File: src/rtl/md_pkg.sv
// Shared types and record layout for the MD position/velocity phases.
// Optional POS_WRAP_EN folds updated coordinates back into the periodic box.
package md_pkg;
    localparam int REC_W    = 97;
    localparam int X_LSB    = 0;
    localparam int Y_LSB    = 32;
    localparam int Z_LSB    = 64;
    localparam int NULL_BIT = 96;

    localparam logic [REC_W-1:0] NULL_REC = '1;

    typedef enum logic [1:0] {S_IDLE, S_RUN, S_DRAIN, S_DONE} state_t;

`ifdef POS_WRAP_EN
    localparam bit WRAP_EN = 1'b1;
`else
    localparam bit WRAP_EN = 1'b0;
`endif
endpackage

File: src/rtl/position_update_controller_if.sv
// Cache-side bus of the position update controller: position/velocity reads
// and the position write port.
interface position_update_controller_if;
    import md_pkg::*;

    logic [31:0]      p_iaddr;
    logic [REC_W-1:0] r_p_cache;
    logic [31:0]      v_iaddr;
    logic [REC_W-1:0] r_v_cache;
    logic [31:0]      p_oaddr;
    logic [REC_W-1:0] w_p_cache;
    logic             p_wr_en;

    modport master (
        output p_iaddr, v_iaddr, p_oaddr, w_p_cache, p_wr_en,
        input  r_p_cache, r_v_cache
    );

    modport slave (
        input  p_iaddr, v_iaddr, p_oaddr, w_p_cache, p_wr_en,
        output r_p_cache, r_v_cache
    );
endinterface

File: src/rtl/position_update_controller_coord_update.sv
// One coordinate step: c + (v >>> DT_SHIFT), wrapping mod 2^32, with an
// optional single fold into [0, BOX) when POS_WRAP_EN is defined.
module coord_update
    import md_pkg::*;
#(
    parameter int          DT_SHIFT = 4,
    parameter logic [31:0] BOX      = 32'h0100_0000
) (
    input  logic [31:0] c,
    input  logic [31:0] v,
    output logic [31:0] c_new
);
    logic signed [31:0] sum;

    always_comb begin
        sum   = $signed(c) + ($signed(v) >>> DT_SHIFT);
        c_new = sum;
        // one fold is enough because |v >>> DT_SHIFT| < BOX
        if (WRAP_EN) begin
            if (sum >= $signed(BOX))
                c_new = sum - BOX;
            else if (sum < 0)
                c_new = sum + BOX;
        end
    end
endmodule

File: src/rtl/position_update_controller.sv
// Phase-2 integrator: walks a cell's particle list and writes p + (v >>> DT_SHIFT)
// into the opposite position buffer. POS_WRAP_EN enables periodic folding.
module position_update_controller
    import md_pkg::*;
#(
    parameter int          DEPTH    = 256,
    parameter int          DT_SHIFT = 4,
    parameter logic [31:0] BOX      = 32'h0100_0000
) (
    input  logic                         clk,
    input  logic                         reset,
    input  logic                         CTL_READY,
    input  logic                         CTL_DOUBLE_BUFFER,
    output logic                         CTL_DONE,
    output logic                         busy,
    output logic [31:0]                  count,
    position_update_controller_if.master mem
);
    localparam logic [31:0] DEPTH_W = 32'(DEPTH);

    state_t           state;
    logic             db;
    logic [31:0]      idx, rd_idx, rbase, wbase;
    logic [1:0]       vld_pipe;  // [0] read data returning, [1] write strobe
    logic [REC_W-1:0] upd_rec;
    logic             unused_vnull;

    assign rbase        = db ? DEPTH_W : '0;
    assign wbase        = db ? '0 : DEPTH_W;
    assign busy         = (state == S_RUN) || (state == S_DRAIN);
    assign mem.p_iaddr  = (state == S_RUN) ? rbase + idx : '0;
    assign mem.v_iaddr  = (state == S_RUN) ? idx : '0;
    assign mem.p_wr_en  = vld_pipe[1];
    assign unused_vnull = mem.r_v_cache[NULL_BIT];

    for (genvar g = 0; g < 3; g++) begin : g_coord
        localparam int LSB = (g == 0) ? X_LSB : (g == 1) ? Y_LSB : Z_LSB;
        coord_update #(.DT_SHIFT(DT_SHIFT), .BOX(BOX)) u_coord (
            .c     (mem.r_p_cache[LSB +: 32]),
            .v     (mem.r_v_cache[LSB +: 32]),
            .c_new (upd_rec[LSB +: 32])
        );
    end
    assign upd_rec[NULL_BIT] = 1'b0;

    always_ff @(posedge clk or posedge reset) begin
        if (reset) begin
            state         <= S_IDLE;
            db            <= 1'b0;
            idx           <= '0;
            rd_idx        <= '0;
            vld_pipe      <= '0;
            count         <= '0;
            CTL_DONE      <= 1'b0;
            mem.p_oaddr   <= '0;
            mem.w_p_cache <= NULL_REC;
        end else begin
            vld_pipe      <= '0;
            mem.p_oaddr   <= '0;
            mem.w_p_cache <= NULL_REC;

            // returning record is written back the same way in RUN and DRAIN
            if (busy && vld_pipe[0]) begin
                vld_pipe[1] <= 1'b1;
                mem.p_oaddr <= wbase + rd_idx;
                if (!mem.r_p_cache[NULL_BIT]) begin
                    mem.w_p_cache <= upd_rec;
                    count         <= count + 1'b1;
                end
            end

            case (state)
                S_IDLE, S_DONE: begin
                    if (CTL_READY) begin
                        state    <= S_RUN;
                        db       <= CTL_DOUBLE_BUFFER;
                        idx      <= '0;
                        count    <= '0;
                        CTL_DONE <= 1'b0;
                    end
                end
                S_RUN: begin
                    // on a null the read issued this cycle is dropped
                    if (vld_pipe[0] && mem.r_p_cache[NULL_BIT]) begin
                        state <= S_DRAIN;
                    end else begin
                        vld_pipe[0] <= 1'b1;
                        rd_idx      <= idx;
                        idx         <= idx + 1'b1;
                        if (idx == DEPTH_W - 1'b1)
                            state <= S_DRAIN;
                    end
                end
                S_DRAIN: begin
                    if (!vld_pipe[0]) begin
                        state    <= S_DONE;
                        CTL_DONE <= 1'b1;
                    end
                end
                default: state <= S_IDLE;
            endcase
        end
    end
endmodule
File: src/flat_wrapper.sv
// flat-port wrapper written by rule: the top's interface ports become plain ports
module position_update_controller_flat import md_pkg::*;
#(
    parameter int          DEPTH    = 256,
    parameter int          DT_SHIFT = 4,
    parameter logic [31:0] BOX      = 32'h0100_0000
)
  (clk, reset, CTL_READY, CTL_DOUBLE_BUFFER, CTL_DONE, busy, count, mem_p_iaddr, mem_v_iaddr, mem_p_oaddr, mem_w_p_cache, mem_p_wr_en, mem_r_p_cache, mem_r_v_cache);
  position_update_controller_if mem_i ();
  input  logic clk;
  input  logic reset;
  input  logic CTL_READY;
  input  logic CTL_DOUBLE_BUFFER;
  output logic CTL_DONE;
  output logic busy;
  output logic [31:0] count;
  output wire logic [$bits(mem_i.p_iaddr)-1:0] mem_p_iaddr;
  output wire logic [$bits(mem_i.v_iaddr)-1:0] mem_v_iaddr;
  output wire logic [$bits(mem_i.p_oaddr)-1:0] mem_p_oaddr;
  output wire logic [$bits(mem_i.w_p_cache)-1:0] mem_w_p_cache;
  output wire logic [$bits(mem_i.p_wr_en)-1:0] mem_p_wr_en;
  input wire logic [$bits(mem_i.r_p_cache)-1:0] mem_r_p_cache;
  input wire logic [$bits(mem_i.r_v_cache)-1:0] mem_r_v_cache;
  assign mem_p_iaddr = mem_i.p_iaddr;
  assign mem_v_iaddr = mem_i.v_iaddr;
  assign mem_p_oaddr = mem_i.p_oaddr;
  assign mem_w_p_cache = mem_i.w_p_cache;
  assign mem_p_wr_en = mem_i.p_wr_en;
  assign mem_i.r_p_cache = mem_r_p_cache;
  assign mem_i.r_v_cache = mem_r_v_cache;
  position_update_controller #(.DEPTH(DEPTH), .DT_SHIFT(DT_SHIFT), .BOX(BOX)) u_core (.clk(clk), .reset(reset), .CTL_READY(CTL_READY), .CTL_DOUBLE_BUFFER(CTL_DOUBLE_BUFFER), .CTL_DONE(CTL_DONE), .busy(busy), .count(count), .mem(mem_i));
endmodule
File: config.mk
export PLATFORM = asap7
export DESIGN_NAME = position_update_controller_flat
export DESIGN_NICKNAME = d
export VERILOG_FILES = /design/src/rtl/md_pkg.sv /design/src/rtl/position_update_controller_if.sv /design/src/rtl/position_update_controller_coord_update.sv /design/src/rtl/position_update_controller.sv /design/src/flat_wrapper.sv
export SDC_FILE = /design/constraint.sdc
export NUM_CORES = 1
export LEC_CHECK = 0
export CAP_MARGIN = 15
export CORE_UTILIZATION = 40
export CORNER = BC
export DETAILED_ROUTE_END_ITERATION = 10
export DONT_BUFFER_PORTS = 1
export GPL_TIMING_DRIVEN = 0
export SLEW_MARGIN = 0
export SYNTH_ARGS = -nofsm -noshare
export SYNTH_HDL_FRONTEND = slang
export SYNTH_SLANG_ARGS = --single-unit
File: constraint.sdc
# times in ps, capacitances in fF
create_clock -name clk -period 770 [get_ports clk]
set_clock_uncertainty 15 [all_clocks]
set_input_delay 77 -clock clk [delete_from_list [all_inputs] [get_ports clk]]
set_output_delay 77 -clock clk [all_outputs]
set_load 2 [all_outputs]
* Word level (Yosys, flattened, before mapping) *
Index checks and enable logic that the tools add are counted.

operators by class
  shifts and indexed selects = 0
  reduce and logical (&&, ||, !) cells = 12
  divide/modulo/power cells = 0
  mux-type cells = 25
  bitwise gates (word level) = 1
  equality and inequality tests = 8
  magnitude comparators = 0
  $add $sub $neg = 7
  $mul = 0

operator list
  kind                     number
  $mux W32                 9
  $mux W97                 2
  $add A32 B28 Y32         3
  $add A32 B1 Y32 const B  2
  $add A32 B32 Y32         2
  $pmux W32 S2             1
  $eq A32 B8 Y1 const B    1
  $mux W9                  2
  $reduce_and A3 Y1        3
  $mux W2                  4
  $ne A2 B2 Y1 const B     3
  $pmux W2 S3              1
  $mux W1                  5
  $eq A2 B2 Y1 const B     2
  $reduce_and A2 Y1        2
  $reduce_bool A2 Y1       2
  $ne A3 B3 Y1 const B     1
  $eq A2 B1 Y1 const B     1
  $logic_and A1 B1 Y1      2
  $logic_not A2 Y1         1
  $pmux W1 S2              1
  $reduce_or A2 Y1         1
  $logic_or A1 B1 Y1       1
  $not A1 Y1               1

storage, ports and cells
  register bits after elaboration = 231
  memory bits (writable) = 0
  output and inout port bits = 228
  input bits = 198
  memory bits (read-only) = 0
  memories kept = 0
  logic and storage cells = 62
  bits in latches = 0

* Depth between registers and ports, before layout *
Gate-level depths: netlist of run 1.

  word-level depth = 6
  depth in mapped cells = 10
  depth with buffers taken out = 9

* By module *
From an unflattened synthesis of run 1, not the netlist that was laid out.

unflattened totals
  cells, all modules = 1,999
  area, all modules = 265.954 um^2

modules (own cells, without submodules)
  module                                         cells an instance  area an instance (um^2)  sequential area each (um^2)  times used
  position_update_controller                     1,120              164.433                  87.567                       1
  coord_update at u_core.g_coord[1].u_coord ...  294                33.782                   0.000                        2
  coord_update at u_core.g_coord[0].u_coord      291                33.957                   0.000                        1

* Worst setup path before layout of run 1 *
No wires, ideal clock.

  kind = input port to flip-flop
  from = input port mem_r_p_cache[96]
  to = register u_core.count[31]
  setup time = 14.8 ps
  stages = 9
  setup slack = 422.6 ps
  arrival = 317.6 ps
  path buffers = 2
  path through = OR3x1 > OR4x2 > OR5x1 > BUFx3 > OR5x1 > BUFx6f > OR5x1 > OAI21x1 > AND3x2

between the ends
  longest elaborated chain between the ends = 4

RTL lines
  item                  line                              text
  start, declared       flat_wrapper.sv:22                input wire logic [$bits(mem_i.r_p_cache)-1:0] mem_r_p_cache;
  $mux W32 (*)          position_update_controller.sv:66  if (!mem.r_p_cache[NULL_BIT]) begin
  $mux W32 (*)          position_update_controller.sv:63  if (busy && vld_pipe[0]) begin
  $mux W32              position_update_controller.sv:74  if (CTL_READY) begin
  $mux W32 (*)          position_update_controller.sv:72  case (state)
  end signal, assigned  position_update_controller.sv:68  count <= count + 1'b1;
  end, declared         position_update_controller.sv:16  output logic [31:0] count,

Every way passes the cells marked *; elsewhere a longest branch is shown, timed or not.
A chain may end at the register's enable or synchronous reset.

* Worst setup path in the final report of run 1 *
  from = register u_core.idx[9]
  to = output port mem_p_iaddr[29]

between the ends
  longest elaborated chain between the ends = 2

RTL lines
  item                    line                              text
  start, declared         position_update_controller.sv:23  logic [31:0] idx, rd_idx, rbase, wbase;
  start signal, assigned  position_update_controller.sv:89  idx <= idx + 1'b1;
  $add A32 B32 Y32        position_update_controller.sv:31  assign mem.p_iaddr = (state == S_RUN) ? rbase + idx : '0;
  $mux W32                position_update_controller.sv:31
  end, declared           flat_wrapper.sv:17                output wire logic [$bits(mem_i.p_iaddr)-1:0] mem_p_iaddr;

Every way passes these cells.

==> results.yml, run 1 <==
sta:
  relSlewSlack_pct: 29.3
  hold_viol: 0
  post-route-period-util_pct: 56.3
  worstMarginPinSlew_ps: 226
  rsz0062_at_grt: "false"
  setup_tns_ps: 0
  fmax_mhz: 2310
  report.final.slew_viol_count: 0
  setup_violations: 0
  layout_setup_ws_ps: 336
  fin_crit_ps: 434
setup_path:
  critical_path_arrival_ps: 342
  worstSetupPathType: "register to output pin"
  critPathSlowestCell: "OR4x1"
  crit_top_cell: "OR4x1"
  rr_endpoint: "u_core.count[31]$_DFF_PP0_"
  crit_chain: "BUFx2 -> OR4x1 -> OR3x1 -> OR4x1 -> OR3x1 -> OR4x1 -> NAND2x1 -> AND3x1"
  startpoint_type: "register"
  crit_required_ps: 678
  reg2reg_slack_ps: 412
  startpoint: "u_core.idx[9]$_DFFE_PP0P_"
  rr_worst_depth: 9
  worstSetupEndpointType: "output pin"
  critPathMaxFanout: 9
  reg2reg_from: "u_core.state[0]$_DFFE_PP0P_"
  max_stage_delay_ps: 45
flow_run:
  cap_viol_max_count: 0
place:
  place_area_sq_um: 276
  globalplace.congestion: 0.594
  dp_hpwl_um: 5320
  dp_slack_ps: 406
  io_buffers: 0
grt:
  grt_pass1_vias: 17200
  overflow: 0
  grt_pass1_wl_um: 9890
  track_usage_pct: 10.3
  grt_max_degree: 96
finish:
  diodes: 0
  layout_common_cells: "DFFASRHQNx1 (231), TIEHIx1 (231), INVx1 (210)"
  finalNetCount: 2389
  areaGrowthSynthToFinish_pct: 9.05
  fill_cells: 3346
  drive_gt1_share_pct: 34.0
  fin_area_sq_um: 282
run_status:
  outcome: "completed"
clock_tree:
  cts_buffer_depth: 3
  path_clk_slew_ps: 15
  root_buffer: "BUFx8"
  cts_buffers: 15
  cts_tree: "built"
  cts_sinks: 231
  cts_max_level: 1
  clk_latency_ps: 65
  cts_resized: 0
synthesis:
  syn_avg_cell_area_sq_um: 0.133
  synthArstFlopShare_pct: 100
  netlist_area_sq_um: 258
  synth_flop_cell: "DFFASRHQNx1"
  syn_inst: 1936
  yosys_warnings: 1
  synth-seq-area-share_pct: 33.9
  synth_seq_cells: 231
  yosys.cell_types.count: 41
floorplan:
  die_x_um: 27.4
  pin_count: 426
  rows: 93
  core_area_sq_um: 637
  start_util_pct: 40.5
  dieArea_sq_um: 751
  die_height_um: 27.4
route:
  first_iter_violations: 472
  drc: 0
  wl_per_cell_um: 2.75
  num_vias: 18800
  wl_m2_um: 2270
  drt-pass1-iter-count: 4
  vias_per_cell: 7.76
  ant_nets: 0
  wl_m4_um: 899
  wl_um: 6670
  route.m3.wl_um: 3170
power_and_ir_drop:
  switching_share_pct: 38.9
  power.share.sequential_pct: 35.3
  comb_power_share_pct: 42.4
  p_per_area_nw_per_um2: 5570
  vdd_drop_max_v: 0.00263
  p_total_mw: 1.57
  internal_power_mw: 0.959
  p_sw_mw: 0.610
  p_clk_share_pct: 22.4
  power.static_leakage_nw: 162
min_path:
  holdPathStages: 2
  min_to: "u_core.mem.w_p_cache[32]$_DFF_PP1_"
  min_from: "mem_r_p_cache[32]"
  hold_path.class: "primary input to register"
## worst max-delay path by stage
stage                                         endpoint
finish                                 mem_p_iaddr[29]
global route                           mem_p_iaddr[29]
CTS                                    mem_p_iaddr[29]
detailed placement                     mem_p_iaddr[29]
global placement    u_core.mem.w_p_cache[96]$_DFF_PP1_
floorplan            u_core.mem.w_p_cache[0]$_DFF_PP1_
## cells by family after synthesis
| kind of cell | count (synthesis) | synth area share [%] |
|---|---|---|
| AOI/OAI and AO/OA | 400 | 18.3 |
| adders and majority gates | 62 | 3.23 |
| and+or+nand+nor | 761 | 26.8 |
| other | 1 | 0.0169 |
| xor gates and xnor gates | 192 | 11.9 |
| DFF | 231 | 33.9 |
| buffers and inverters | 289 | 5.81 |
## metrics by stage
stage | util, % | instances | hold slack (ps)
final | 44.2 | 2427 | 6.28
after global routing | 44.2 | 2427 | 2.43
after CTS | 44.2 | 2426 | 1.98
after detailed placement | 43.3 | 2401 | 25.9
after floorplan | - | 2166 | 24.4
after global placement | 43.2 | 2399 | 25.8
## power groups by stage
stage | sequential (mW) | clock [mW] | combinational, mW
after floorplan | 0.553 | 0 | 0.586
after global placement | 0.564 | 0 | 0.664
after detailed placement | 0.562 | 0 | 0.668
after CTS | 0.554 | 0.358 | 0.670
after global routing | 0.558 | 0.371 | 0.698
final | 0.553 | 0.352 | 0.665
## area by class of cell
class	count	area [sq um]	area share, %
Buffer	78	5.77	2.05
Clock buffer	19	4.97	1.77
Tie cell	231	10.1	3.59
Timing Repair Buffer	5	0.860	0.305
Inverter	211	9.30	3.30
Clock inverter	4	0.627	0.223
Tap cell	233	6.79	2.41
Sequential cell	231	87.6	31.1
Multi-Input combinational cell	1415	156	55.3
## Yosys cell counts (14+ instances only)
cell type	instances	area share (%)
OR2x2	88	3.0
MAJx2	59	3.0
OR3x1	58	2.0
AOI211x1	17	1.2
NOR2x1	52	1.8
NAND2x1	140	4.7
AO21x1	123	4.2
DFFASRHQNx1	231	34
OR5x1	14	0.63
XOR2x2	114	7.1
AOI21x1	59	2.7
AND4x1	56	2.2
OA21x2	49	1.9
OA211x2	32	1.4
AO221x1	25	1.4
OAI21x1	45	2.0
XNOR2x2	77	4.8
INVx1	211	3.6
BUFx2	76	2.1
OR4x1	31	1.2
AND3x1	115	3.9
AND2x2	192	6.5
## routing by layer
| metal | track usage, % | share of wire (%) | up-vias |
|---|---|---|---|
| M3 | 20.7 | 47 | 1341 |
| M7 | 0 | 0.10 | - |
| M5 | 2.92 | 4.9 | 6 |
| M6 | 0 | 0.060 | 4 |
| M2 | 21.6 | 34 | 10400 |
| M4 | 5.28 | 13 | 263 |
| M1 | - | - | 6817 |
## critical path, delay by kind of cell (launching register included)
family                 cells  cell delay, ps
AND/OR/NAND/NOR            7             209
buffers and inverters      1              25
flip-flops                 1              39
## registers in the layout (all words and copies together), names as in the netlist
register and flops:
u_core.mem.w_p_cache 97, u_core.CTL_DONE 1, u_core.vld_pipe 2, u_core.count 32, u_core.mem.p_oaddr 32, u_core.db 1, u_core.rd_idx 32, u_core.idx 32
u_core.state 2
## what timing repair did
action                    CTS  global route
hold buffers                2             1
setup buffers               0             0
hold endpoints to repair    2            16
(Power assumes the default switching activity.)
==> inputs of run 2 (changes only) <==
clock period = 450 ps   (was 770 ps; I/O delays follow)
==> results.yml, run 2 (synthesized netlist as in run 1, its figures left out) <==
setup_path:
  critical_path_arrival_ps: 341
  path_delay_family: "simple AND/OR/NAND/NOR gates"
  max_stage_delay_ps: 45
  startpoint_type: "register"
  critPathSlowestCell: "OR4x1"
  crit_top_cell: "OR4x1"
  crit_chain: "BUFx2 -> OR4x1 -> OR3x1 -> OR4x1 -> OR3x1 -> OR4x1 -> NAND2x1 -> AND3x1"
  worstSetupEndpointType: "output pin"
  rr_worst_depth: 9
  crit_required_ps: 390
  worstSetupPathType: "register to output pin"
  critPathMaxFanout: 9
  cp_num_buf_inv: 1
  path_depth: 8
finish:
  layout_common_cells: "BUFx2 (283), DFFASRHQNx1 (231), TIEHIx1 (231)"
  ff_latch_area_sq_um: 87.6
  final_common_cell: "BUFx2"
  fin_util_pct: 46.5
  multiInputGateArea_sq_um: 156
  diodes: 0
  fin_area_sq_um: 297
  largest_register_ffs: 97
  finalNetCount: 2593
  largest_register: "u_core.mem.w_p_cache"
  final_cells: 2631
  fill_cells: 3354
  areaGrowthSynthToFinish_pct: 14.9
  drive_gt1_share_pct: 39.6
sta:
  hold_viol: 0
  setup_tns_ps: 0
  rsz0062_at_grt: "false"
  layout_setup_ws_ps: 48.7
  worstMarginPinSlew_ps: 220
  setup_violations: 0
  holdWs_ps: 4.24
  report.final.slew_viol_count: 0
  post-route-period-util_pct: 89.2
  fmax_mhz: 2490
  relSlewSlack_pct: 31.3
  fin_crit_ps: 401
route:
  num_vias: 19900
  first_iter_violations: 461
  wl_per_cell_um: 2.65
  ant_nets: 0
  vias_per_cell: 7.55
  wl_um: 6970
  drc: 0
  drt-pass1-iter-count: 4
clock_tree:
  clk_latency_ps: 65
  cts_sinks: 231
  cts_tree: "built"
  cts_buffer_depth: 3
  cts_buffers: 15
  postCtsSetupBuffers: 0
  hold_buffers: 207
  cts_max_level: 1
  root_buffer: "BUFx8"
  path_clk_slew_ps: 14
grt:
  m2_usage_pct: 22.8
  grt_pass1_vias: 18300
  grt_util_m4_pct: 4.88
  track_usage_pct: 10.8
  grtUsagem3_pct: 22.2
  grt_max_degree: 92
  grt.busiest_layer: "M2"
  overflow: 0
  grt_pass1_wl_um: 10400
run_status:
  outcome: "completed"
min_path:
  hold_path.class: "primary input to register"
  holdPathStages: 4
floorplan:
  start_util_pct: 40.5
  die_x_um: 27.4
  pin_count: 426
  die_height_um: 27.4
  rows: 93
  dieArea_sq_um: 751
  core_area_sq_um: 637
power_and_ir_drop:
  power.static_leakage_nw: 172
  p_total_mw: 2.76
  vdd_drop_max_v: 0.00450
  p_per_area_nw_per_um2: 9300
place:
  globalplace.congestion: 0.594
  io_buffers: 0
  dp_hpwl_um: 5320
  dp_slack_ps: 95.1
  place_area_sq_um: 276
  placed_cells: 2401
flow_run:
  cap_viol_max_count: 0
## run 2: power by group
group / total (mW) / leakage (nW) / internal [mW] / switching [mW]
combinational: 1.21 / 140 / 0.552 / 0.659
sequential: 0.947 / 26.7 / 0.826 / 0.120
clock: 0.602 / 5.20 / 0.313 / 0.289
total: 2.76 / 172 / 1.69 / 1.07
## run 2: layout make-up
type | instances | share of cell area, %
plain buffers | 78 | 1.95
clock inverters | 4 | 0.211
flip-flops and latches | 231 | 29.5
repair buffers | 209 | 5.34
clock buffers | 19 | 1.68
well taps | 233 | 2.29
tie cells | 231 | 3.41
multi-input cells | 1415 | 52.5
inverters | 211 | 3.14
## run 2: worst reg2reg max path, stage delays in order, from the launching register on
cell and delay, ps:
DFFASRHQNx1 60, XNOR2x1 35, OR4x2 45, OR5x1 35, BUFx3 19, OR5x1 37
BUFx6f 18, OR5x1 48, OAI21x1 14, AND3x2 21
## run 2: routing by layer
metal | vias up | wire, um
M7 | - | 0
M6 | 0 | 0
M5 | 0 | 321
M4 | 284 | 880
M3 | 1365 | 3380
M2 | 11000 | 2390
M1 | 7225 | -
## run 2: final timing paths
kind,startpoint,slack (ps),to
max reg2reg,u_core.state[0]$_DFFE_PP0P_,92,u_core.count[31]$_DFF_PP0_
min reg2reg,u_core.rd_idx[4]$_DFFE_PP0P_,24,u_core.mem.p_oaddr[4]$_DFF_PP0_
max,u_core.idx[9]$_DFFE_PP0P_,49,mem_p_iaddr[29]
max in group asynchronous,reset,292,u_core.mem.w_p_cache[35]$_DFF_PP1_
min,mem_r_p_cache[30],4,u_core.mem.w_p_cache[30]$_DFF_PP1_
min in group asynchronous,reset,8,u_core.rd_idx[22]$_DFFE_PP0P_
==> inputs of run 3 (changes only) <==
CORE_ASPECT_RATIO = 0.7   (was default)
==> results.yml, run 3 (synthesized netlist as in run 1, its figures left out) <==
run_status:
  outcome: "completed"
power_and_ir_drop:
  power.static_leakage_nw: 172
  p_total_mw: 2.78
  vdd_drop_max_v: 0.00428
  p_per_area_nw_per_um2: 9430
floorplan:
  dieArea_sq_um: 753
  rows: 78
  core_area_sq_um: 638
  pin_count: 426
  die_x_um: 32.4
  start_util_pct: 40.5
  die_height_um: 23.3
clock_tree:
  path_clk_slew_ps: 13
  cts_buffer_depth: 3
  cts_buffers: 15
  root_buffer: "BUFx8"
  cts_max_level: 1
  cts_sinks: 231
  clk_latency_ps: 64
  cts_tree: "built"
  postCtsSetupBuffers: 0
setup_path:
  cp_num_buf_inv: 1
  worstSetupEndpointType: "output pin"
  path_delay_family: "simple AND/OR/NAND/NOR gates"
  worstSetupPathType: "register to output pin"
  crit_top_cell: "OR4x1"
  max_stage_delay_ps: 46
  crit_chain: "BUFx2 -> OR4x1 -> OR3x1 -> OR4x1 -> OR3x1 -> OR4x1 -> NAND2x1 -> AND3x1"
  startpoint_type: "register"
  critical_path_arrival_ps: 340
  critPathSlowestCell: "OR4x1"
  crit_required_ps: 390
  critPathMaxFanout: 9
route:
  vias_per_cell: 7.76
  wl_m2_um: 2720
  drt-pass1-iter-count: 4
  drc: 0
  ant_nets: 0
  wl_per_cell_um: 2.69
  route.m3.wl_um: 2990
  num_vias: 20000
  wl_um: 6960
  first_iter_violations: 477
  wl_m4_um: 834
finish:
  drive_gt1_share_pct: 39.3
  fill_cells: 3254
  largest_register_ffs: 97
  final_cells: 2582
  largest_register: "u_core.mem.w_p_cache"
  final_common_cell: "BUFx2"
  fin_util_pct: 46.3
  diodes: 0
  areaGrowthSynthToFinish_pct: 14.3
  finalNetCount: 2579
  layout_common_cells: "BUFx2 (269), DFFASRHQNx1 (231), TIEHIx1 (231)"
sta:
  worstMarginPinSlew_ps: 221
  fmax_mhz: 2500
  holdWs_ps: 3.18
  fin_crit_ps: 400
  setup_tns_ps: 0
  relSlewSlack_pct: 30.8
  post-route-period-util_pct: 89.0
  report.final.slew_viol_count: 0
  rsz0062_at_grt: "false"
  setup_violations: 0
  hold_viol: 0
grt:
  grt_pass1_vias: 17800
  grt_util_m4_pct: 3.86
  overflow: 0
  grtUsagem3_pct: 19.6
  m2_usage_pct: 26.2
  grt_pass1_wl_um: 10200
  grt.busiest_layer: "M2"
  grt_max_degree: 73
  track_usage_pct: 10.7
place:
  placed_cells: 2365
  globalplace.congestion: 0.597
  dp_hpwl_um: 5410
  io_buffers: 0
min_path:
  hold_path.class: "primary input to register"
flow_run:
  cap_viol_max_count: 0
-- run 3: per-stage QoR --
stage,setup slack (ps),cell area (sq um)
after global placement,-99.0,274
after floorplan,32.2,268
final,49.6,295
after CTS,46.9,295
after detailed placement,93.6,275
after global routing,39.6,295
-- run 3: cell type report --
class                           instances  area, sq um  area share (%)
Clock buffer                           20         5.32            1.80
Sequential cell                       231         87.6            29.7
Buffer                                 78         5.77            1.96
Tap cell                              196         5.72            1.94
Clock inverter                          5        0.875           0.296
Multi-Input combinational cell       1415          156            52.7
Tie cell                              231         10.1            3.42
Timing Repair Buffer                  195         15.0            5.07
Inverter                              211         9.30            3.15
-- run 3: per-layer routing --
| layer | share of wire (%) | vias up |
|---|---|---|
| M1 | - | 7198 |
| M2 | 39 | 11100 |
| M3 | 43 | 1416 |
| M4 | 12 | 352 |
| M5 | 5.9 | 2 |
| M6 | 0 | 0 |
| M7 | 0 | - |
-- run 3: final timing paths --
kind | startpoint | end | slack [ps] | cells after the start
max reg2reg | u_core.state[0]$_DFFE_PP0P_ | u_core.count[31]$_DFF_PP0_ | 90 | 9
max | u_core.idx[9]$_DFFE_PP0P_ | mem_p_iaddr[29] | 50 | 8
max in group asynchronous | reset | u_core.mem.w_p_cache[48]$_DFF_PP1_ | 195 | 7
min reg2reg | u_core.rd_idx[5]$_DFFE_PP0P_ | u_core.mem.p_oaddr[5]$_DFF_PP0_ | 26 | 1
min in group asynchronous | reset | u_core.mem.p_oaddr[1]$_DFF_PP0_ | 9 | 4
min | mem_r_p_cache[31] | u_core.mem.w_p_cache[31]$_DFF_PP1_ | 3 | 4
-- run 3: power breakdown --
group / internal, mW / switching, mW / total, mW / leakage, nW
sequential: 0.826 / 0.120 / 0.946 / 26.7
combinational: 0.549 / 0.656 / 1.21 / 139
clock: 0.339 / 0.295 / 0.634 / 5.65
-- run 3: repair_timing --
action | CTS | global route
hold endpoints to repair | 148 | 1
resized for setup | 0 | 0
hold buffers | 191 | 1
-- run 3: worst min-delay path: cells and delay by family --
family	cells	cell delay [ps]
compound gates	1	14
xor+xnor	1	18
simple gates	1	7
buf+inv	1	11
